The PDK used here is ASAP7 with modified .lib files: the timing, capacitance and power values were changed, while the .lef, .gds and wire RC files are unchanged. All results below are for the modified .lib, and differ from what the original PDK gives.

`config.mk`:
```
export PLATFORM = asap7
export DESIGN_NAME = image_in_sram
export DESIGN_NICKNAME = d
export VERILOG_FILES = /design/src/rtl/image_in_sram_pkg.sv /design/src/rtl/image_in_sram.sv
export SDC_FILE = /design/constraint.sdc
export NUM_CORES = 1
export LEC_CHECK = 0
export ABC_AREA = 1
export ABC_CLOCK_PERIOD_IN_PS = 910
export BUFFER_PORTS_ARGS = -buffer_cell BUFx2_ASAP7_75t_R
export CAP_MARGIN = 20
export CORE_MARGIN = 1
export CORE_UTILIZATION = 40
export CORNER = TC
export CTS_BUF_LIST = BUFx16f_ASAP7_75t_R
export DETAILED_ROUTE_END_ITERATION = 8
export SYNTH_ARGS = -nofsm -noshare
export SYNTH_HDL_FRONTEND = slang
export SYNTH_SLANG_ARGS = --single-unit
export TC_NLDM_LIB_FILES = /design/modified/asap7sc7p5t_AO_RVT_TT_nldm_211120.lib /design/modified/asap7sc7p5t_INVBUF_RVT_TT_nldm_220122.lib /design/modified/asap7sc7p5t_OA_RVT_TT_nldm_211120.lib /design/modified/asap7sc7p5t_SIMPLE_RVT_TT_nldm_211120.lib /design/modified/asap7sc7p5t_SEQ_RVT_TT_nldm_220123.lib
```
`constraint.sdc`:
```
# times in ps, capacitances in fF
create_clock -name wclk -period 910 [get_ports wclk]
set_input_delay 136.5 -clock wclk [delete_from_list [all_inputs] [get_ports wclk]]
set_output_delay 136.5 -clock wclk [all_outputs]
set_load 1 [all_outputs]
```
`src/rtl/image_in_sram_pkg.sv`:
```
// Shared definitions for the camera-to-SRAM and SRAM-to-display frame movers.
package image_in_sram_pkg;

   localparam int SRAM_ADDR_W      = 19;
   localparam int SRAM_DATA_W      = 16;
   localparam int FRAME_PIXELS_DEF = 307200;
   // Wide enough to hold the largest legal frame size (524288).
   localparam int PIX_CNT_W        = 20;

   typedef enum logic [2:0] {
      s_idle,
      s_wait,
      s_setup,
      s_strobe,
      s_hold,
      s_done
   } state_e;

endpackage

```
`src/rtl/image_in_sram.sv`:
```
// Camera pixel stream to SRAM frame writer. Each accepted pixel goes through
// a setup / strobe / hold write cycle, so the block takes at most one pixel
// every four cycles. All outputs come straight from flops.
module image_in_sram
   import image_in_sram_pkg::*;
#(
   parameter int                     FRAME_PIXELS = FRAME_PIXELS_DEF,
   parameter logic [SRAM_ADDR_W-1:0] BASE_ADDR    = '0
) (
   input  logic                   wclk,
   input  logic                   rst,
   input  logic                   enable,
   input  logic                   cam_valid,
   input  logic [SRAM_DATA_W-1:0] cam_din,
   output logic                   cam_ready,
   output logic                   selec_in_sram,
   output logic                   write_in_sram,
   output logic                   read_in_sram,
   output logic [SRAM_ADDR_W-1:0] addr_wr_in_sram,
   output logic [SRAM_DATA_W-1:0] data_wr_in_sram,
   output logic                   done
);

   localparam logic [PIX_CNT_W-1:0] LAST_CNT = PIX_CNT_W'(FRAME_PIXELS);

   state_e                 state_q, state_d;
   logic [SRAM_ADDR_W-1:0] addr_q, addr_d;
   logic [SRAM_DATA_W-1:0] data_q, data_d;
   logic [PIX_CNT_W-1:0]   cnt_q, cnt_d;
   // Remembers that enable fell mid-write so the cycle can finish first.
   logic                   abort_q, abort_d;
   logic                   ready_q, sel_q, wr_q, done_q;

   // Next-state, address/data/count update for the write sequencer.
   always_comb begin
      state_d = state_q;
      addr_d  = addr_q;
      data_d  = data_q;
      cnt_d   = cnt_q;
      abort_d = abort_q;
      case (state_q)
         s_idle: begin
            if (enable) begin
               addr_d  = BASE_ADDR;
               cnt_d   = '0;
               abort_d = 1'b0;
               state_d = s_wait;
            end
         end
         s_wait: begin
            if (!enable) begin
               state_d = s_idle;
            end else if (cam_valid) begin
               data_d  = cam_din;
               state_d = s_setup;
            end
         end
         s_setup: begin
            if (!enable) abort_d = 1'b1;
            state_d = s_strobe;
         end
         s_strobe: begin
            if (!enable) abort_d = 1'b1;
            state_d = s_hold;
         end
         s_hold: begin
            cnt_d = cnt_q + 1'b1;
            if (abort_q || !enable) begin
               state_d = s_idle;
            end else if (cnt_d == LAST_CNT) begin
               state_d = s_done;
            end else begin
               // 19-bit add wraps 0x7FFFF -> 0x00000 by construction.
               addr_d  = addr_q + 1'b1;
               state_d = s_wait;
            end
         end
         s_done: state_d = s_idle;
         default: state_d = s_idle;
      endcase
      // Idle always presents the reset-value outputs.
      if (state_d == s_idle) begin
         addr_d  = BASE_ADDR;
         data_d  = '0;
         cnt_d   = '0;
         abort_d = 1'b0;
      end
   end

   // State and output registers; outputs decoded from the next state so they
   // line up with the state they belong to without any input-to-output path.
   always_ff @(posedge wclk) begin
      if (rst) begin
         state_q <= s_idle;
         addr_q  <= BASE_ADDR;
         data_q  <= '0;
         cnt_q   <= '0;
         abort_q <= 1'b0;
         ready_q <= 1'b0;
         sel_q   <= 1'b0;
         wr_q    <= 1'b0;
         done_q  <= 1'b0;
      end else begin
         state_q <= state_d;
         addr_q  <= addr_d;
         data_q  <= data_d;
         cnt_q   <= cnt_d;
         abort_q <= abort_d;
         ready_q <= (state_d == s_wait);
         sel_q   <= (state_d == s_setup) || (state_d == s_strobe) || (state_d == s_hold);
         wr_q    <= (state_d == s_strobe);
         done_q  <= (state_d == s_done);
      end
   end

   assign cam_ready       = ready_q;
   assign selec_in_sram   = sel_q;
   assign write_in_sram   = wr_q;
   assign read_in_sram    = 1'b0;
   assign addr_wr_in_sram = addr_q;
   assign data_wr_in_sram = data_q;
   assign done            = done_q;

endmodule
```
`asap7_excerpts/config.mk`:
```
# From asap7/config.mk (excerpt)
# A value set with ?= is a default, which the design's own settings replace.
export DONT_USE_CELLS          = *x1p*_ASAP7* *xp*_ASAP7*
export DONT_USE_CELLS          += SDF* ICG*
export IO_PLACER_H             ?= M4
export IO_PLACER_V             ?= M5
export MIN_ROUTING_LAYER       ?= M2
export MIN_CLK_ROUTING_LAYER   ?= M4
export MAX_ROUTING_LAYER       ?= M7
```
`asap7_excerpts/tech.lef`:
```
# From asap7/lef/asap7_tech_1x_201209.lef (excerpt)
LAYER M2
  TYPE ROUTING ;
  DIRECTION HORIZONTAL ;
  WIDTH 0.018 ;
  PITCH 0.045 0.036 ;
END M2
LAYER M3
  TYPE ROUTING ;
  DIRECTION VERTICAL ;
  PITCH 0.036 ;
  WIDTH 0.018 ;
END M3
LAYER M4
  TYPE ROUTING ;
  DIRECTION HORIZONTAL ;
  PITCH 0.048 ;
  WIDTH 0.024 ;
END M4
LAYER M5
  TYPE ROUTING ;
  DIRECTION VERTICAL ;
  PITCH 0.048 ;
  WIDTH 0.024 ;
END M5
LAYER M6
  TYPE ROUTING ;
  DIRECTION HORIZONTAL ;
  PITCH 0.064 ;
  WIDTH 0.032 ;
END M6
LAYER M7
  TYPE ROUTING ;
  DIRECTION VERTICAL ;
  PITCH 0.064 ;
  WIDTH 0.032 ;
  TYPE ROUTING ;
  DIRECTION VERTICAL ;
END M7
# From asap7/lef/asap7sc7p5t_28_R_1x_220121a.lef (excerpt)
SITE asap7sc7p5t
  CLASS CORE ;
  SIZE 0.054 BY 0.270 ;
END asap7sc7p5t
```
`asap7_excerpts/setRC.tcl`:
```
# From asap7/setRC.tcl (excerpt)
# kohm/um and fF/um, for estimates until the routed wires are extracted.
set_layer_rc -layer M2 -resistance 4.62311E-02 -capacitance 1.84542E-01
set_layer_rc -layer M3 -resistance 3.63251E-02 -capacitance 1.53955E-01
set_layer_rc -layer M4 -resistance 2.03083E-02 -capacitance 1.89434E-01
set_layer_rc -layer M5 -resistance 1.93005E-02 -capacitance 1.71593E-01
set_layer_rc -layer M6 -resistance 1.18619E-02 -capacitance 1.76146E-01
set_layer_rc -layer M7 -resistance 1.25311E-02 -capacitance 1.47030E-01
set_wire_rc -signal -resistance 3.23151E-02 -capacitance 1.73323E-01
set_wire_rc -clock -resistance 5.13971E-02 -capacitance 1.44549E-01
```
`asap7_excerpts/modified/cells.lib`:
```
/* modified .lib (not the original values) */
/* Excerpt of the modified library that the flow read. It holds, for a selection of cell families,
   the type with the most total area after synthesis of run 1. Some cells of the worst setup path
   after layout of run 1 are included. Some of that path's arcs have their delay table, with only
   the index points near the path's slews and loads. Where several tables fit an arc's edges, the
   slowest sets its delay; tables that set no delay on this path are left out. The other tables are
   samples, cut to their first index points. Units and nominal conditions, the same in each file,
   are given once. Everything else is left out. */
/* /design/modified/asap7sc7p5t_AO_RVT_TT_nldm_211120.lib (modified) */
library (asap7sc7p5t_AO_RVT_TT_nldm_211120) {
  delay_model : table_lookup;
  capacitive_load_unit (1,ff);
  leakage_power_unit : "1pW";
  time_unit : "1ps";
  voltage_unit : "1V";
  nom_voltage : 0.7;
  lu_table_template (delay_template_7x7_x1) {
    variable_1 : input_net_transition;
    variable_2 : total_output_net_capacitance;
  }
  cell (AO21x1_ASAP7_75t_R) {
    area : 0.08748;
    leakage_power () {
      value : 70.3731;
    }
    pin (Y) {
      direction : output;
      function : "(A1 * A2) + (B)";
      timing () {
        related_pin : "A1";
        timing_sense : positive_unate;
        timing_type : combinational;
        cell_fall (delay_template_7x7_x1) {
          index_1 ("10, 20, 40");
          index_2 ("1.44, 2.88, 5.76");
          values ( \
            "39.9468, 48.6403, 64.6008", \
            "45.3044, 54.003, 69.9915", \
            "54.537, 63.3537, 79.4006" \
          );
        }
      }
    }
    pin (A1) {
      direction : input;
      capacitance : 0.733953;
    }
    pin (A2) {
      direction : input;
      capacitance : 0.752426;
    }
    pin (B) {
      direction : input;
      capacitance : 0.753373;
    }
  }
}
/* /design/modified/asap7sc7p5t_INVBUF_RVT_TT_nldm_220122.lib (modified) */
library (asap7sc7p5t_INVBUF_RVT_TT_nldm_211120) {
  lu_table_template (delay_template_7x7_x1) {
    variable_1 : input_net_transition;
    variable_2 : total_output_net_capacitance;
  }
  cell (BUFx2_ASAP7_75t_R) {
    area : 0.0729;
    leakage_power () {
      value : 72.3058;
    }
    pin (Y) {
      direction : output;
      function : "A";
      timing () {
        related_pin : "A";
        timing_sense : positive_unate;
        timing_type : combinational;
        cell_rise (delay_template_7x7_x1) {
          index_1 ("5, 10");
          index_2 ("1.44, 2.88");
          values ( \
            "15.5966, 18.6502", \
            "17.2338, 20.2232" \
          );
        }
      }
    }
    pin (A) {
      direction : input;
      capacitance : 0.577021;
    }
  }
  cell (INVx1_ASAP7_75t_R) {
    area : 0.04374;
    leakage_power () {
      value : 20.9751;
    }
    pin (Y) {
      direction : output;
      function : "!A";
      timing () {
        related_pin : "A";
        timing_sense : negative_unate;
        timing_type : combinational;
        cell_fall (delay_template_7x7_x1) {
          index_1 ("40, 80");
          index_2 ("0.72, 1.44");
          values ( \
            "12.3402, 16.575", \
            "16.1425, 22.0576" \
          );
        }
      }
    }
    pin (A) {
      direction : input;
      capacitance : 0.929892;
    }
  }
}
/* /design/modified/asap7sc7p5t_OA_RVT_TT_nldm_211120.lib (modified) */
library (asap7sc7p5t_OA_RVT_TT_nldm_211120) {
  lu_table_template (delay_template_7x7_x1) {
    variable_1 : input_net_transition;
    variable_2 : total_output_net_capacitance;
  }
  power_lut_template (power_template_7x7_x1) {
    variable_1 : input_transition_time;
    variable_2 : total_output_net_capacitance;
  }
  cell (OAI21x1_ASAP7_75t_R) {
    area : 0.11664;
    leakage_power () {
      value : 75.6459;
    }
    pin (Y) {
      direction : output;
      function : "(!A1 * !A2) + (!B)";
      timing () {
        related_pin : "B";
        timing_sense : negative_unate;
        timing_type : combinational;
        when : "(!A1 * A2)";
        cell_fall (delay_template_7x7_x1) {
          index_1 ("160, 320");
          index_2 ("1.44, 2.88");
          values ( \
            "30.6661, 40.0939", \
            "39.8102, 52.4637" \
          );
        }
      }
      internal_power () {
        related_pin : "B";
        when : "(!A1 * A2)";
        rise_power (power_template_7x7_x1) {
          index_1 ("5, 10");
          index_2 ("0.72, 1.44, 2.88");
          values ( \
            "0.248212, 0.250878, 0.255161", \
            "0.240982, 0.24581, 0.247565" \
          );
        }
      }
    }
    pin (A1) {
      direction : input;
      capacitance : 1.12352;
    }
    pin (A2) {
      direction : input;
      capacitance : 0.962022;
    }
    pin (B) {
      direction : input;
      capacitance : 1.2632;
    }
  }
}
/* /design/modified/asap7sc7p5t_SIMPLE_RVT_TT_nldm_211120.lib (modified) */
library (asap7sc7p5t_SIMPLE_RVT_TT_nldm_211120) {
  lu_table_template (delay_template_7x7_x1) {
    variable_1 : input_net_transition;
    variable_2 : total_output_net_capacitance;
  }
  power_lut_template (power_template_7x7_x1) {
    variable_1 : input_transition_time;
    variable_2 : total_output_net_capacitance;
  }
  cell (AND3x1_ASAP7_75t_R) {
    area : 0.08748;
    leakage_power () {
      value : 56.4256;
    }
    pin (Y) {
      direction : output;
      function : "(A * B * C)";
      timing () {
        related_pin : "A";
        timing_sense : positive_unate;
        timing_type : combinational;
        cell_rise (delay_template_7x7_x1) {
          index_1 ("40, 80, 160, 320");
          index_2 ("1.44, 2.88, 5.76, 11.52, 23.04");
          values ( \
            "32.3354, 38.4168, 49.4259, 70.6774, 112.952", \
            "38.4704, 44.6016, 55.8298, 77.3621, 119.671", \
            "47.2483, 53.4572, 64.6277, 86.147, 128.891", \
            "59.4578, 65.9917, 77.2292, 98.6981, 141.211" \
          );
        }
      }
    }
    pin (A) {
      direction : input;
      capacitance : 0.660526;
    }
    pin (B) {
      direction : input;
      capacitance : 0.619377;
    }
    pin (C) {
      direction : input;
      capacitance : 0.618565;
    }
  }
  cell (NAND2x1_ASAP7_75t_R) {
    area : 0.08748;
    leakage_power () {
      value : 45.6178;
    }
    pin (Y) {
      direction : output;
      function : "(!A) + (!B)";
      timing () {
        related_pin : "A";
        timing_sense : negative_unate;
        timing_type : combinational;
        cell_rise (delay_template_7x7_x1) {
          index_1 ("5, 10");
          index_2 ("0.72, 1.44, 2.88");
          values ( \
            "12.5563, 16.143, 23.1386", \
            "14.6319, 18.3363, 25.3086" \
          );
        }
      }
      internal_power () {
        related_pin : "B";
        rise_power (power_template_7x7_x1) {
          index_1 ("5, 10");
          index_2 ("0.72, 1.44");
          values ( \
            "0.190017, 0.197576", \
            "0.182542, 0.188464" \
          );
        }
      }
    }
    pin (A) {
      direction : input;
      capacitance : 1.13871;
    }
    pin (B) {
      direction : input;
      capacitance : 1.13888;
    }
  }
  cell (NOR2x1_ASAP7_75t_R) {
    area : 0.08748;
    leakage_power () {
      value : 50.0583;
    }
    pin (Y) {
      direction : output;
      function : "(!A * !B)";
    }
    pin (A) {
      direction : input;
      capacitance : 1.15156;
    }
    pin (B) {
      direction : input;
      capacitance : 1.16976;
    }
  }
  cell (NOR2x2_ASAP7_75t_R) {
    area : 0.1458;
    pin (Y) {
      direction : output;
      function : "(!A * !B)";
      timing () {
        related_pin : "B";
        timing_sense : negative_unate;
        timing_type : combinational;
        cell_rise (delay_template_7x7_x1) {
          index_1 ("40, 80, 160");
          index_2 ("1.44, 2.88");
          values ( \
            "15.6645, 20.2907", \
            "19.9103, 26.2661", \
            "25.2714, 33.7783" \
          );
        }
      }
    }
    pin (A) {
      direction : input;
      capacitance : 2.22041;
    }
    pin (B) {
      direction : input;
      capacitance : 2.35845;
    }
  }
  cell (OR2x2_ASAP7_75t_R) {
    area : 0.08748;
    leakage_power () {
      value : 102.126;
    }
    pin (Y) {
      direction : output;
      function : "(A) + (B)";
      timing () {
        related_pin : "A";
        timing_sense : positive_unate;
        timing_type : combinational;
        cell_rise (delay_template_7x7_x1) {
          index_1 ("5, 10");
          index_2 ("1.44, 2.88");
          values ( \
            "22.0543, 26.0758", \
            "24.1572, 28.1976" \
          );
        }
      }
    }
    pin (A) {
      direction : input;
      capacitance : 0.668866;
    }
    pin (B) {
      direction : input;
      capacitance : 0.687408;
    }
  }
  cell (TIELOx1_ASAP7_75t_R) {
    area : 0.04374;
    leakage_power () {
      value : 0.794683;
    }
    pin (L) {
      direction : output;
      function : "0";
    }
  }
  cell (XOR2x2_ASAP7_75t_R) {
    area : 0.16038;
    leakage_power () {
      value : 215.365;
    }
    pin (Y) {
      direction : output;
      function : "(A * !B) + (!A * B)";
      timing () {
        related_pin : "A";
        timing_sense : positive_unate;
        timing_type : combinational;
        when : "!B";
        cell_rise (delay_template_7x7_x1) {
          index_1 ("5, 10, 20");
          index_2 ("1.44, 2.88, 5.76");
          values ( \
            "22.1734, 25.9339, 32.3788", \
            "23.3346, 27.0925, 33.5373", \
            "25.4876, 29.2281, 35.6504" \
          );
        }
      }
    }
    pin (A) {
      direction : input;
      capacitance : 1.11421;
    }
    pin (B) {
      direction : input;
      capacitance : 1.17616;
    }
  }
}
/* /design/modified/asap7sc7p5t_SEQ_RVT_TT_nldm_220123.lib (modified) */
library (asap7sc7p5t_SEQ_RVT_TT_nldm_220123) {
  lu_table_template (delay_template_7x7) {
    variable_1 : input_net_transition;
    variable_2 : total_output_net_capacitance;
  }
  power_lut_template (passive_power_template_7x1) {
    variable_1 : input_transition_time;
  }
  cell (DFFHQNx1_ASAP7_75t_R) {
    area : 0.2916;
    leakage_power () {
      value : 135.545;
    }
    pin (QN) {
      direction : output;
      function : "IQN";
      timing () {
        related_pin : "CLK";
        timing_sense : non_unate;
        timing_type : rising_edge;
        cell_fall (delay_template_7x7) {
          index_1 ("5, 10");
          index_2 ("1.44, 2.88");
          values ( \
            "79.4877, 92.5435", \
            "82.2154, 95.2725" \
          );
        }
      }
    }
    pin (CLK) {
      direction : input;
      capacitance : 0.50322;
      internal_power () {
        when : "(!D * !QN)";
        fall_power (passive_power_template_7x1) {
          index_1 ("5, 10");
          values ( \
            "0.424639, 0.4221" \
          );
        }
      }
    }
    pin (D) {
      direction : input;
      capacitance : 0.592351;
    }
    ff (IQN,IQNN) {
      clocked_on : "CLK";
      next_state : "!D";
    }
  }
}
```
Results with the modified .lib:
Cells and area after synthesis of run 1, for the excerpt's cell types:

Instances and area
* DFFHQNx1: number 63, total area 18.371 µm²
* NAND2x1: number 55, total area 4.811 µm²
* OAI21x1: number 36, total area 4.199 µm²
* NOR2x1: number 44, total area 3.849 µm²
* INVx1: number 86, total area 3.762 µm²
* NOR2x2: number 25, total area 3.645 µm²
* AND3x1: number 28, total area 2.449 µm²
* AO21x1: number 16, total area 1.400 µm²
* BUFx2: number 13, total area 0.948 µm²
* XOR2x2: number 5, total area 0.802 µm²
* OR2x2: number 3, total area 0.262 µm²
* TIELOx1: number 1, total area 0.044 µm²
* types not in the excerpt (24): number 110, total area 12.962 µm²
* total: number 485, total area 57.504 µm²

Slew, load and delay along the final worst setup path of run 1:

With extracted wires. A load is pins plus wire; the timer also models wire resistance, so a delay can differ from the table's value at that load.

* path kind: reg2reg
* launch clock arrival: 44.4 ps

Arcs
* DFFHQNx1: timing arc CLK to QN, edge in and out rise to fall, wire delay to the input 0.0 ps, slew at the input 9.7 ps, fanout 3, output load 2.37 fF, arc delay 90.4 ps, arrival at the output 134.8 ps
* INVx1: timing arc A to Y, edge in and out fall to rise, wire delay to the input 0.1 ps, slew at the input 50.2 ps, fanout 7, output load 5.92 fF, arc delay 41.0 ps, arrival at the output 175.9 ps
* AND3x1: timing arc A to Y, edge in and out rise to rise, wire delay to the input 0.2 ps, slew at the input 57.1 ps, fanout 22, output load 20.47 fF, arc delay 104.7 ps, arrival at the output 280.8 ps
* AND3x1: timing arc A to Y, edge in and out rise to rise, wire delay to the input 0.9 ps, slew at the input 179.9 ps, fanout 4, output load 4.12 fF, arc delay 59.6 ps, arrival at the output 341.3 ps
* INVx1: timing arc A to Y, edge in and out rise to fall, wire delay to the input 0.5 ps, slew at the input 41.8 ps, fanout 1, output load 0.82 fF, arc delay 13.1 ps, arrival at the output 354.9 ps
* AO21x1: timing arc A1 to Y, edge in and out fall to fall, wire delay to the input 0.1 ps, slew at the input 14.1 ps, fanout 4, output load 4.51 fF, arc delay 59.7 ps, arrival at the output 414.6 ps
* INVx2: timing arc A to Y, edge in and out fall to rise, wire delay to the input 0.3 ps, slew at the input 59.7 ps, fanout 53, output load 55.07 fF, arc delay 117.9 ps, arrival at the output 532.9 ps
* OAI21x1: timing arc B to Y, edge in and out rise to fall, wire delay to the input 11.0 ps, slew at the input 247.0 ps, fanout 1, output load 2.41 fF, arc delay 43.1 ps, arrival at the output 586.9 ps
* NOR2x2: timing arc B to Y, edge in and out fall to rise, wire delay to the input 0.1 ps, slew at the input 53.3 ps, fanout 1, output load 0.66 fF, arc delay 14.2 ps, arrival at the output 601.3 ps

* data arrival time: 601.3 ps
* data required time: 932.0 ps
* setup slack: 330.7 ps

Results with the modified .lib:
==> results.py, run 1 <==
metrics = {
    "clocking": {
        "clkLatencyLatePin_ps": 46,
        "cts-buffers-inserted": 9,
        "post_cts_hold_buffer_count": 0,
        "cts_sinks": 63,
        "clockRootBuffer": "BUFx16f_ASAP7_75t_R",
        "cts_tree": "done",
        "h-tree-depth": 3,
        "cts-root-to-sink-buffers": 2,
        "cts_post_setup_buffers_inserted": 0,
        "clkSlewWorstSetupHoldPaths_ps": 10,
        "post_cts.resized_instances": 0,
    },
    "pwr": {
        "share_clk_of_total_power": 0.520,
        "switchingPower_uw": 59.6,
        "power.density_nw_per_um2": 2690,
        "switching_share": 0.334,
        "share_seq_of_total_power": 0.364,
        "vdd_ir_drop_max_v": 0.000978,
        "power_frac_comb": 0.116,
        "cellInternalPower_uw": 119,
        "leakage_power_figure_uw": 0.0350,
    },
    "synth": {
        "syn-mean-instance-area_sq_um": 0.119,
        "synth.net_count": 505,
        "post_synth_main_area_contributors": "DFFHQNx1_ASAP7_75t_R, NAND2x1_ASAP7_75t_R, OAI21x1_ASAP7_75t_R",
        "synth_ff_type": "DFFHQNx1_ASAP7_75t_R",
        "post_synth_inst_count": 485,
        "synth_warnings": 1,
        "post_synth_instance_area_sq_um": 57.5,
        "synth.yosys.seq_area_share": 0.319,
        "synthDistinctLibCells": 36,
        "total_of_flip_flops_plus_latches_after_synthesis": 63,
        "synthTopCellsByCount": "INVx1_ASAP7_75t_R, DFFHQNx1_ASAP7_75t_R, NAND2x1_ASAP7_75t_R",
        "proportion_of_synthesized_flip_flops_having_asynchronous_set_or_reset": 0,
        "synthMostInstantiatedCell": "INVx1_ASAP7_75t_R",
        "synthDominantAreaCellType": "DFFHQNx1_ASAP7_75t_R",
        "synth_top_area_frac": 0.319,
    },
    "cells_and_area": {
        "area.growth.synth_to_final_pct": 15.4,
        "num-nets-final": 557,
        "fillers": 757,
        "drive_gt1_frac": 0.338,
        "antennaDiodeCount": 0,
    },
    "global_route": {
        "grt_pass1_vias": 3860,
        "largest_net_degree_at_the_start_of_global_routing": 54,
        "globalRoute.totalOverflow": 0,
        "tot_gr_track_use": 0.0688,
        "wire_length_of_the_first_global_routing_pass_mm": 1.74,
    },
    "critical_path": {
        "crit_path_max_fanout": 53,
        "timing.critical_path.arrival_ps": 601,
        "required_worst_endpoint_ps": 932,
        "timing.setup.critical_path_class": "register to register",
        "critPathCaptureType": "register",
        "crit_start_category": "register",
    },
    "detailed_routing": {
        "drt_first_iter_violations": 68,
        "detailedRoute.firstPassIterationCount": 3,
        "routed-via-count": 3865,
        "antenna_violating_nets_post_route": 0,
        "drc": 0,
        "wl_per_cell_microns": 1.63,
        "routed_wl_mm": 1.02,
        "drt-vias-per-instance": 6.13,
    },
    "sta": {
        "final_hold_viol_count": 0,
        "tightestPinTransition_ps": 265,
        "rsz0062_at_grt": "no",
        "clock.fmax_ghz": 1.73,
        "total_setup_violations_reported_at_the_end_of_the_flow": 0,
        "timing.hold.ws_ps": 96.0,
        "portion_of_the_clock_cycle_consumed_by_the_worst_path_in_the_final_layout": 0.637,
        "finClkSkew_ps": 5.30,
        "slew_headroom": 0.172,
        "report.final.slew_viol_count": 0,
        "post-route-min-period_ps": 579,
        "setup-tns-final_ps": 0,
    },
    "placement": {
        "place.gp.congestion": 0.546,
        "buffer_ports.inserted": 58,
        "final_hpwl_from_detailed_placement_microns": 742,
    },
    "floorplanning": {
        "core_area_sq_um": 142,
        "io-pin-count": 60,
        "initial_utilization": 0.406,
        "die_x_microns": 14.0,
        "placementRows": 44,
        "die_height_microns": 14.0,
        "floorplan.die_area_sq_um": 196,
    },
    "run_status": {
        "run_status": "finished, final reports clean",
    },
    "hold_path": {
        "holdCritPathClass": "register to register",
    },
    "job": {
        "timing.max_cap.violations": 0,
    },
}
-- power groups by stage --
| stage | Combinational [uW] | Sequential [uW] | Clock [uW] |
|---|---|---|---|
| 2_1_floorplan | 17.1 | 66.3 | 0 |
| 3_3_place_gp | 20.8 | 66.4 | 0 |
| 3_5_place_dp | 20.9 | 66.4 | 0 |
| 4_1_cts | 21.0 | 65.1 | 94.6 |
| 5_1_grt | 22.0 | 65.1 | 97.4 |
| 6_report | 20.7 | 65.1 | 92.9 |
-- sequential cells by signal (all words and copies together) (netlist names) --
register	cells
write_in_sram	1
cam_ready	1
addr_wr_in_sram	19
state_q	3
selec_in_sram	1
done	1
data_wr_in_sram	16
abort_q	1
cnt_q	20
-- final cells by class --
cell class	instances	area, sq um	area share
Multi-Input combinational cell	313	33.4	0.504
Sequential cell	63	18.4	0.277
Timing Repair Buffer	60	4.40	0.0663
Inverter	89	3.97	0.0597
Clock buffer	10	3.21	0.0483
Tap cell	88	2.57	0.0387
Clock inverter	6	0.394	0.00593
Tie cell	1	0.0437	0.000659
-- layout by cell type (no fill, tap or decap) --
master and count:
NAND3x2_ASAP7_75t_R 1, BUFx16f_ASAP7_75t_R 10, OAI22x1_ASAP7_75t_R 7, AND2x4_ASAP7_75t_R 7, AO22x1_ASAP7_75t_R 2, NAND3x1_ASAP7_75t_R 1, AND3x4_ASAP7_75t_R 3, NOR3x1_ASAP7_75t_R 2
OAI21x1_ASAP7_75t_R 36, AND3x1_ASAP7_75t_R 28, OR3x1_ASAP7_75t_R 2, AO32x1_ASAP7_75t_R 4, AND4x1_ASAP7_75t_R 8, XOR2x1_ASAP7_75t_R 2, TIELOx1_ASAP7_75t_R 1, BUFx2_ASAP7_75t_R 58
AOI21x1_ASAP7_75t_R 2, OA21x2_ASAP7_75t_R 8, NAND2x1_ASAP7_75t_R 55, NOR2x2_ASAP7_75t_R 25, INVx2_ASAP7_75t_R 6, OA211x2_ASAP7_75t_R 18, NAND2x2_ASAP7_75t_R 5, XOR2x2_ASAP7_75t_R 5
OR2x2_ASAP7_75t_R 3, INVx1_ASAP7_75t_R 85, NOR2x1_ASAP7_75t_R 44, AND2x2_ASAP7_75t_R 26, DFFHQNx1_ASAP7_75t_R 63, BUFx3_ASAP7_75t_R 2, XNOR2x2_ASAP7_75t_R 1, OR4x1_ASAP7_75t_R 1
AO21x1_ASAP7_75t_R 16, INVx3_ASAP7_75t_R 4, AND3x2_ASAP7_75t_R 1
-- stage by stage --
stage / instance area [sq um] / util / setup WS (ps) / std cells / total power (uW)
after detailed placement: 62.8 / 0.443 / 329 / 614 / 87.3
after floorplan: 57.5 / - / 471 / 485 / 83.4
after global routing: 66.4 / 0.468 / 312 / 630 / 184
after global placement: 62.8 / 0.443 / 337 / 614 / 87.2
after CTS: 66.4 / 0.468 / 335 / 630 / 181
final: 66.4 / 0.468 / 331 / 630 / 179
-- worst max-delay path: stages, from the launching register on --
cell	delay, ps
DFFHQNx1_ASAP7_75t_R	90
INVx1_ASAP7_75t_R	41
AND3x1_ASAP7_75t_R	105
AND3x1_ASAP7_75t_R	60
INVx1_ASAP7_75t_R	13
AO21x1_ASAP7_75t_R	60
INVx2_ASAP7_75t_R	118
OAI21x1_ASAP7_75t_R	43
NOR2x2_ASAP7_75t_R	14
-- routing by layer --
| layer | up-vias | routed length [microns] | GRT usage | part of all wire |
|---|---|---|---|---|
| M4 | 38 | 64 | 0.0288 | 0.063 |
| M7 | - | 0 | 0 | 0 |
| M1 | 1632 | - | - | - |
| M3 | 142 | 507 | 0.138 | 0.50 |
| M2 | 2053 | 420 | 0.145 | 0.41 |
| M6 | 0 | 0 | 0 | 0 |
| M5 | 0 | 32 | 0.0239 | 0.031 |
-- path summary, 6_finish.rpt --
path                                            to  cells past startpoint  slack [ps]  startpoint
worst min register to register            cnt_q[3]                      2          96    cnt_q[3]
worst max-delay path            addr_wr_in_sram[1]                      8         331  state_q[2]
worst max register to register  addr_wr_in_sram[1]                      8         331  state_q[2]
worst min-delay path                      cnt_q[3]                      2          96    cnt_q[3]
-- logic make-up (layout without fill, tap and decap cells) --
kind of cell | after synthesis | count (layout) | synth area share
other | 1 | 1 | 0.000761
buffers and inverters | 108 | 165 | 0.0984
AOI/OAI and AO/OA | 93 | 93 | 0.183
DFF | 63 | 63 | 0.319
xor gates and xnor gates | 8 | 8 | 0.0228
and+or+nand+nor | 212 | 212 | 0.376
No activity file was read; power rests on OpenSTA's default activity.
==> run 2: changes to the inputs <==
--- a/config.mk
+++ b/config.mk
@@ -6,7 +6,7 @@
 export NUM_CORES = 1
 export LEC_CHECK = 0
 export ABC_AREA = 1
-export ABC_CLOCK_PERIOD_IN_PS = 910
+export ABC_CLOCK_PERIOD_IN_PS = 506
 export BUFFER_PORTS_ARGS = -buffer_cell BUFx2_ASAP7_75t_R
 export CAP_MARGIN = 20
 export CORE_MARGIN = 1
==> constraint.sdc (replaced) <==
# times in ps, capacitances in fF
create_clock -name wclk -period 506 [get_ports wclk]
set_input_delay 75.9 -clock wclk [delete_from_list [all_inputs] [get_ports wclk]]
set_output_delay 75.9 -clock wclk [all_outputs]
set_load 1 [all_outputs]
Results with the modified .lib:
==> run 2 against run 1 <==
Maximum frequency grew 28%. Highest routed layer unchanged. Critical path type unchanged. Sequential power grew 80%. First-iteration DRC count is 25% lower. Setup slack worse by 280 ps. Sequential share of layout area down 0.53 points. Via count rose by 3.2%. Die area unchanged. Core utilization rose by 0.92 points. Clock skew fell by 1.7 ps. Clock power rose by 88%. Hold slack got worse by 43 ps. Cell area up 2.0%.
==> results.py, run 2 (same netlist as run 1, synthesis figures left out) <==
metrics = {
    "detailed_routing": {
        "detailedRoute.firstPassIterationCount": 3,
        "antenna_violating_nets_post_route": 0,
        "m3WireLength_microns": 514,
        "detail_route.wirelength.m2_microns": 420,
        "drc": 0,
        "m4_length_microns": 81,
        "drt_first_iter_violations": 51,
        "drt-vias-per-instance": 6.23,
        "routed_wl_mm": 1.04,
        "wl_per_cell_microns": 1.63,
        "routed-via-count": 3988,
    },
    "clocking": {
        "clkLatencyLatePin_ps": 44,
        "clkSlewWorstSetupHoldPaths_ps": 12,
        "cts_sinks": 63,
        "post_cts_hold_buffer_count": 0,
        "cts-root-to-sink-buffers": 2,
        "cts-buffers-inserted": 9,
        "post_cts.resized_instances": 0,
        "cts_post_setup_buffers_inserted": 0,
        "cts_tree": "done",
        "clockRootBuffer": "BUFx16f_ASAP7_75t_R",
        "h-tree-depth": 3,
    },
    "pwr": {
        "leakage_power_figure_uw": 0.0364,
        "power.density_nw_per_um2": 4870,
        "finalPower_uw": 330,
        "vdd_ir_drop_max_v": 0.00198,
    },
    "sta": {
        "post-route-min-period_ps": 452,
        "final_hold_viol_count": 0,
        "report.final.slew_viol_count": 0,
        "clock.fmax_ghz": 2.21,
        "total_setup_violations_reported_at_the_end_of_the_flow": 0,
        "finClkSkew_ps": 3.61,
        "rsz0062_at_grt": "no",
        "slew_headroom": 0.671,
        "portion_of_the_clock_cycle_consumed_by_the_worst_path_in_the_final_layout": 0.894,
        "tightestPinTransition_ps": 105,
        "setup-tns-final_ps": 0,
    },
    "cells_and_area": {
        "layout_common_cells": "INVx1_ASAP7_75t_R, DFFHQNx1_ASAP7_75t_R, BUFx2_ASAP7_75t_R",
        "largest_register_ffs": 20,
        "most_flops_register": "cnt_q",
        "fillers": 747,
        "num-nets-final": 567,
        "layout.cells.most_common": "INVx1_ASAP7_75t_R",
        "drive_gt1_frac": 0.350,
        "final_cell_count_no_fill": 640,
        "area.growth.synth_to_final_pct": 17.7,
        "antennaDiodeCount": 0,
    },
    "global_route": {
        "grt_pass1_vias": 3810,
        "globalRoute.totalOverflow": 0,
        "tot_gr_track_use": 0.0691,
        "largest_net_degree_at_the_start_of_global_routing": 33,
        "wire_length_of_the_first_global_routing_pass_mm": 1.74,
    },
    "hold_path": {
        "holdCritPathClass": "input port to register",
    },
    "placement": {
        "final_hpwl_from_detailed_placement_microns": 765,
        "place_inst": 624,
        "place.gp.congestion": 0.551,
        "buffer_ports.inserted": 58,
    },
    "floorplanning": {
        "die_height_microns": 14.0,
        "initial_utilization": 0.406,
        "floorplan.die_area_sq_um": 196,
        "io-pin-count": 60,
        "placementRows": 44,
        "die_x_microns": 14.0,
        "core_area_sq_um": 142,
    },
    "critical_path": {
        "path_cells": "NOR2x2, NAND2x2, NOR2x2, NAND2x1, OA21x2, OAI21x1, NOR2x1, AND4x1, NOR2x1, BUFx3, AND2x2, NOR2x1",
        "path_buf_inv": 1,
        "timing.critical_path.arrival_ps": 475,
        "timing.setup.critical_path_class": "register to register",
        "crit_path_max_fanout": 23,
        "cpMaxStageDelayCell": "DFFHQNx1_ASAP7_75t_R",
        "critPathCaptureType": "register",
        "worst_path_dominant_cell_family": "simple AND/OR/NAND/NOR gates",
        "timing.critical_path.mode_cell": "NOR2x1_ASAP7_75t_R",
        "cp_slowest_stage_delay_ps": 110,
        "crit_start_category": "register",
        "required_worst_endpoint_ps": 529,
    },
    "run_status": {
        "run_status": "finished, final reports clean",
    },
    "job": {
        "timing.max_cap.violations": 0,
    },
}
run 2: changes by cell type in the layout (fill, tap and decap cells not counted), sizes merged:
cell  delta
BUF     +11
INV      -1
run 2: worst register-to-register path, stage delays in order (launching register included):
cell,delay (ps)
DFFHQNx1_ASAP7_75t_R,110
NOR2x2_ASAP7_75t_R,41
NAND2x2_ASAP7_75t_R,40
NOR2x2_ASAP7_75t_R,20
NAND2x1_ASAP7_75t_R,27
OA21x2_ASAP7_75t_R,31
OAI21x1_ASAP7_75t_R,12
NOR2x1_ASAP7_75t_R,17
AND4x1_ASAP7_75t_R,32
NOR2x1_ASAP7_75t_R,12
BUFx3_ASAP7_75t_R,40
AND2x2_ASAP7_75t_R,39
NOR2x1_ASAP7_75t_R,11
run 2: cell type report:
class,count,area (sq um),share of cell area
multi-input cells,313,33.4,0.494
flip-flops and latches,63,18.4,0.271
repair buffers,70,5.45,0.0806
inverters,89,3.97,0.0586
clock buffers,11,3.53,0.0521
well taps,88,2.57,0.0379
clock inverters,5,0.321,0.00474
tie cells,1,0.0437,0.000646
run 2: routing by layer:
metal	GRT usage	share of wire
M2	0.146	0.40
M6	0	0
M4	0.0335	0.078
M5	0.0203	0.028
M3	0.137	0.49
M7	0	0
run 2: worst paths after layout:
check	start	to	slack, ps	cells after the start
worst max register to register	cnt_q[2]	addr_wr_in_sram[2]	54	12
worst min register to register	cnt_q[3]	cnt_q[3]	97	2
worst max-delay path	cnt_q[2]	addr_wr_in_sram[2]	54	12
worst min-delay path	cam_din[4]	data_wr_in_sram[4]	53	2
run 2: where the power goes:
part,internal (uW),total [uW],switching [uW]
logic,11.3,37.6,26.3
registers,114,117,2.95
clock network,96.4,175,78.8
total,222,330,108
run 2: through the flow:
step                      setup slack, ps  area [sq um]  utilization  hold slack, ps
after floorplan                      66.6          57.5            -            88.4
after global placement               52.2          63.8        0.450            96.1
after detailed placement             50.5          63.8        0.450            97.5
after CTS                            55.8          67.7        0.477            53.5
after global routing                 36.6          67.7        0.477            51.7
final                                53.6          67.7        0.477            53.0
==> run 3: changes to the inputs <==
--- a/config.mk
+++ b/config.mk
@@ -6,7 +6,7 @@
 export NUM_CORES = 1
 export LEC_CHECK = 0
 export ABC_AREA = 1
-export ABC_CLOCK_PERIOD_IN_PS = 506
+export ABC_CLOCK_PERIOD_IN_PS = 552
 export BUFFER_PORTS_ARGS = -buffer_cell BUFx2_ASAP7_75t_R
 export CAP_MARGIN = 20
 export CORE_MARGIN = 1
==> constraint.sdc (replaced) <==
# times in ps, capacitances in fF
create_clock -name wclk -period 552 [get_ports wclk]
set_input_delay 82.8 -clock wclk [delete_from_list [all_inputs] [get_ports wclk]]
set_output_delay 82.8 -clock wclk [all_outputs]
set_load 1 [all_outputs]
Results with the modified .lib:
==> run 3 against run 2 <==
Combinational power is 8.8% lower. Hold slack better by 9.9 ps. Core utilization fell by 0.67 points. First-iteration DRC count up 49%. Critical endpoint is now addr_wr_in_sram[4]. Via count down 2.0%. Cell count down 0.94%. Largest power group unchanged. Clock-buffer cell count down 1. Cell area decreased by 1.4%. Critical path depth is the same. Sequential power is 9% lower. Clock power is 17% lower.
==> results.py, run 3 (same netlist as run 1, synthesis figures left out) <==
metrics = {
    "critical_path": {
        "crit_start_category": "register",
        "timing.setup.critical_path_class": "register to register",
        "crit_path_max_fanout": 15,
        "path_buf_inv": 1,
        "timing.critical_path.arrival_ps": 486,
        "cpMaxStageDelayCell": "DFFHQNx1_ASAP7_75t_R",
        "worst_path_dominant_cell_family": "simple AND/OR/NAND/NOR gates",
        "critPathCaptureType": "register",
        "path_cells": "NOR2x2, AND2x4, AND3x4, NAND2x2, AND2x4, AND2x4, AND3x4, NAND2x1, OAI21x1, BUFx3, NOR2x2, NOR2x2",
        "required_worst_endpoint_ps": 573,
        "cp_slowest_stage_delay_ps": 121,
    },
    "cells_and_area": {
        "fillers": 727,
        "most_flops_register": "cnt_q",
        "area.growth.synth_to_final_pct": 16.0,
        "largest_register_ffs": 20,
        "antennaDiodeCount": 0,
        "drive_gt1_frac": 0.341,
        "layout.cells.most_common": "INVx1_ASAP7_75t_R",
        "layout_common_cells": "INVx1_ASAP7_75t_R, DFFHQNx1_ASAP7_75t_R, BUFx2_ASAP7_75t_R",
        "num-nets-final": 563,
    },
    "sta": {
        "tightestPinTransition_ps": 267,
        "final_hold_viol_count": 0,
        "finClkSkew_ps": 2.90,
        "portion_of_the_clock_cycle_consumed_by_the_worst_path_in_the_final_layout": 0.842,
        "slew_headroom": 0.167,
        "clock.fmax_ghz": 2.15,
        "setup-tns-final_ps": 0,
        "report.final.slew_viol_count": 0,
        "rsz0062_at_grt": "no",
        "total_setup_violations_reported_at_the_end_of_the_flow": 0,
        "post-route-min-period_ps": 465,
    },
    "detailed_routing": {
        "detailedRoute.firstPassIterationCount": 2,
        "wl_per_cell_microns": 1.62,
        "m4_length_microns": 76,
        "detail_route.wirelength.m2_microns": 409,
        "drt-vias-per-instance": 6.17,
        "drt_first_iter_violations": 76,
        "drc": 0,
        "routed-via-count": 3910,
        "antenna_violating_nets_post_route": 0,
        "m3WireLength_microns": 507,
        "routed_wl_mm": 1.03,
    },
    "floorplanning": {
        "floorplan.die_area_sq_um": 196,
        "io-pin-count": 60,
        "die_height_microns": 14.0,
        "core_area_sq_um": 142,
        "placementRows": 44,
        "initial_utilization": 0.406,
        "die_x_microns": 14.0,
    },
    "placement": {
        "final_hpwl_from_detailed_placement_microns": 752,
        "buffer_ports.inserted": 58,
        "place.gp.congestion": 0.558,
    },
    "global_route": {
        "wire_length_of_the_first_global_routing_pass_mm": 1.73,
        "tot_gr_track_use": 0.0689,
        "grt.m4_usage": 0.0292,
        "grt_use_m2": 0.146,
        "largest_net_degree_at_the_start_of_global_routing": 33,
        "globalRoute.totalOverflow": 0,
        "grt_pass1_vias": 3740,
        "grt_use_m3": 0.135,
        "busiest_layer": "M2",
    },
    "clocking": {
        "clkLatencyLatePin_ps": 44,
        "h-tree-depth": 3,
        "cts-root-to-sink-buffers": 2,
        "post_cts_hold_buffer_count": 0,
        "cts_post_setup_buffers_inserted": 0,
        "clockRootBuffer": "BUFx16f_ASAP7_75t_R",
        "clkSlewWorstSetupHoldPaths_ps": 10,
        "cts_tree": "done",
        "cts_sinks": 63,
        "cts-buffers-inserted": 9,
        "post_cts.resized_instances": 0,
    },
    "pwr": {
        "share_seq_of_total_power": 0.374,
        "leakage_power_figure_uw": 0.0355,
        "finalPower_uw": 287,
        "switchingPower_uw": 92.2,
        "switching_share": 0.321,
        "power.density_nw_per_um2": 4300,
        "cellInternalPower_uw": 195,
        "share_clk_of_total_power": 0.506,
        "vdd_ir_drop_max_v": 0.00135,
        "power_frac_comb": 0.119,
    },
    "hold_path": {
        "holdCritPathClass": "input port to register",
    },
    "run_status": {
        "run_status": "finished, final reports clean",
    },
    "job": {
        "timing.max_cap.violations": 0,
    },
}
run 3: changes by cell type in the layout (fill, tap and decap cells not counted):
cell,change
BUFx6f_ASAP7_75t_R,-3
INVx3_ASAP7_75t_R,-2
BUFx16f_ASAP7_75t_R,-1
BUFx3_ASAP7_75t_R,-1
INVx1_ASAP7_75t_R,+1
run 3: per-stage QoR:
stage	cell area, sq um	worst slack (ps)	hold WS, ps	util	instances
after floorplan	57.5	113	93.7	-	485
after global placement	63.3	92.0	96.2	0.447	620
after detailed placement	63.3	88.1	98.7	0.447	620
after CTS	66.7	92.1	61.3	0.471	634
after global routing	66.7	72.0	62.0	0.471	634
final	66.7	87.0	62.9	0.471	634
run 3: final timing paths:
check	startpoint	end	slack, ps	depth (start not counted)
setup / recovery	cnt_q[5]	addr_wr_in_sram[4]	87	12
hold / removal	cam_din[11]	data_wr_in_sram[11]	63	2
setup reg to reg	cnt_q[5]	addr_wr_in_sram[4]	87	12
hold reg to reg	cnt_q[3]	cnt_q[3]	98	2
run 3: final cells by class:
| cell class | count | area [sq um] | area share |
|---|---|---|---|
| multi-input cells | 313 | 33.4 | 0.501 |
| tie cells | 1 | 0.0437 | 0.000655 |
| inverters | 89 | 3.97 | 0.0594 |
| clock buffers | 10 | 3.21 | 0.0481 |
| clock inverters | 4 | 0.219 | 0.00328 |
| repair buffers | 66 | 4.93 | 0.0738 |
| well taps | 88 | 2.57 | 0.0385 |
| flip-flops and latches | 63 | 18.4 | 0.275 |
run 3: per-layer routing:
layer  vias to the layer above  share of wire
M4                          39          0.074
M7                           -              0
M5                           0          0.032
M6                           0              0
M3                         169           0.49
M1                        1642              -
M2                        2060           0.40
run 3: power by group through the flow:
stage	logic, uW	clock network (uW)	registers [uW]
2_1_floorplan	28.2	0	109
3_3_place_gp	34.2	0	109
3_5_place_dp	34.5	0	109
4_1_cts	34.7	148	107
5_1_grt	36.5	153	107
6_report	34.3	145	107
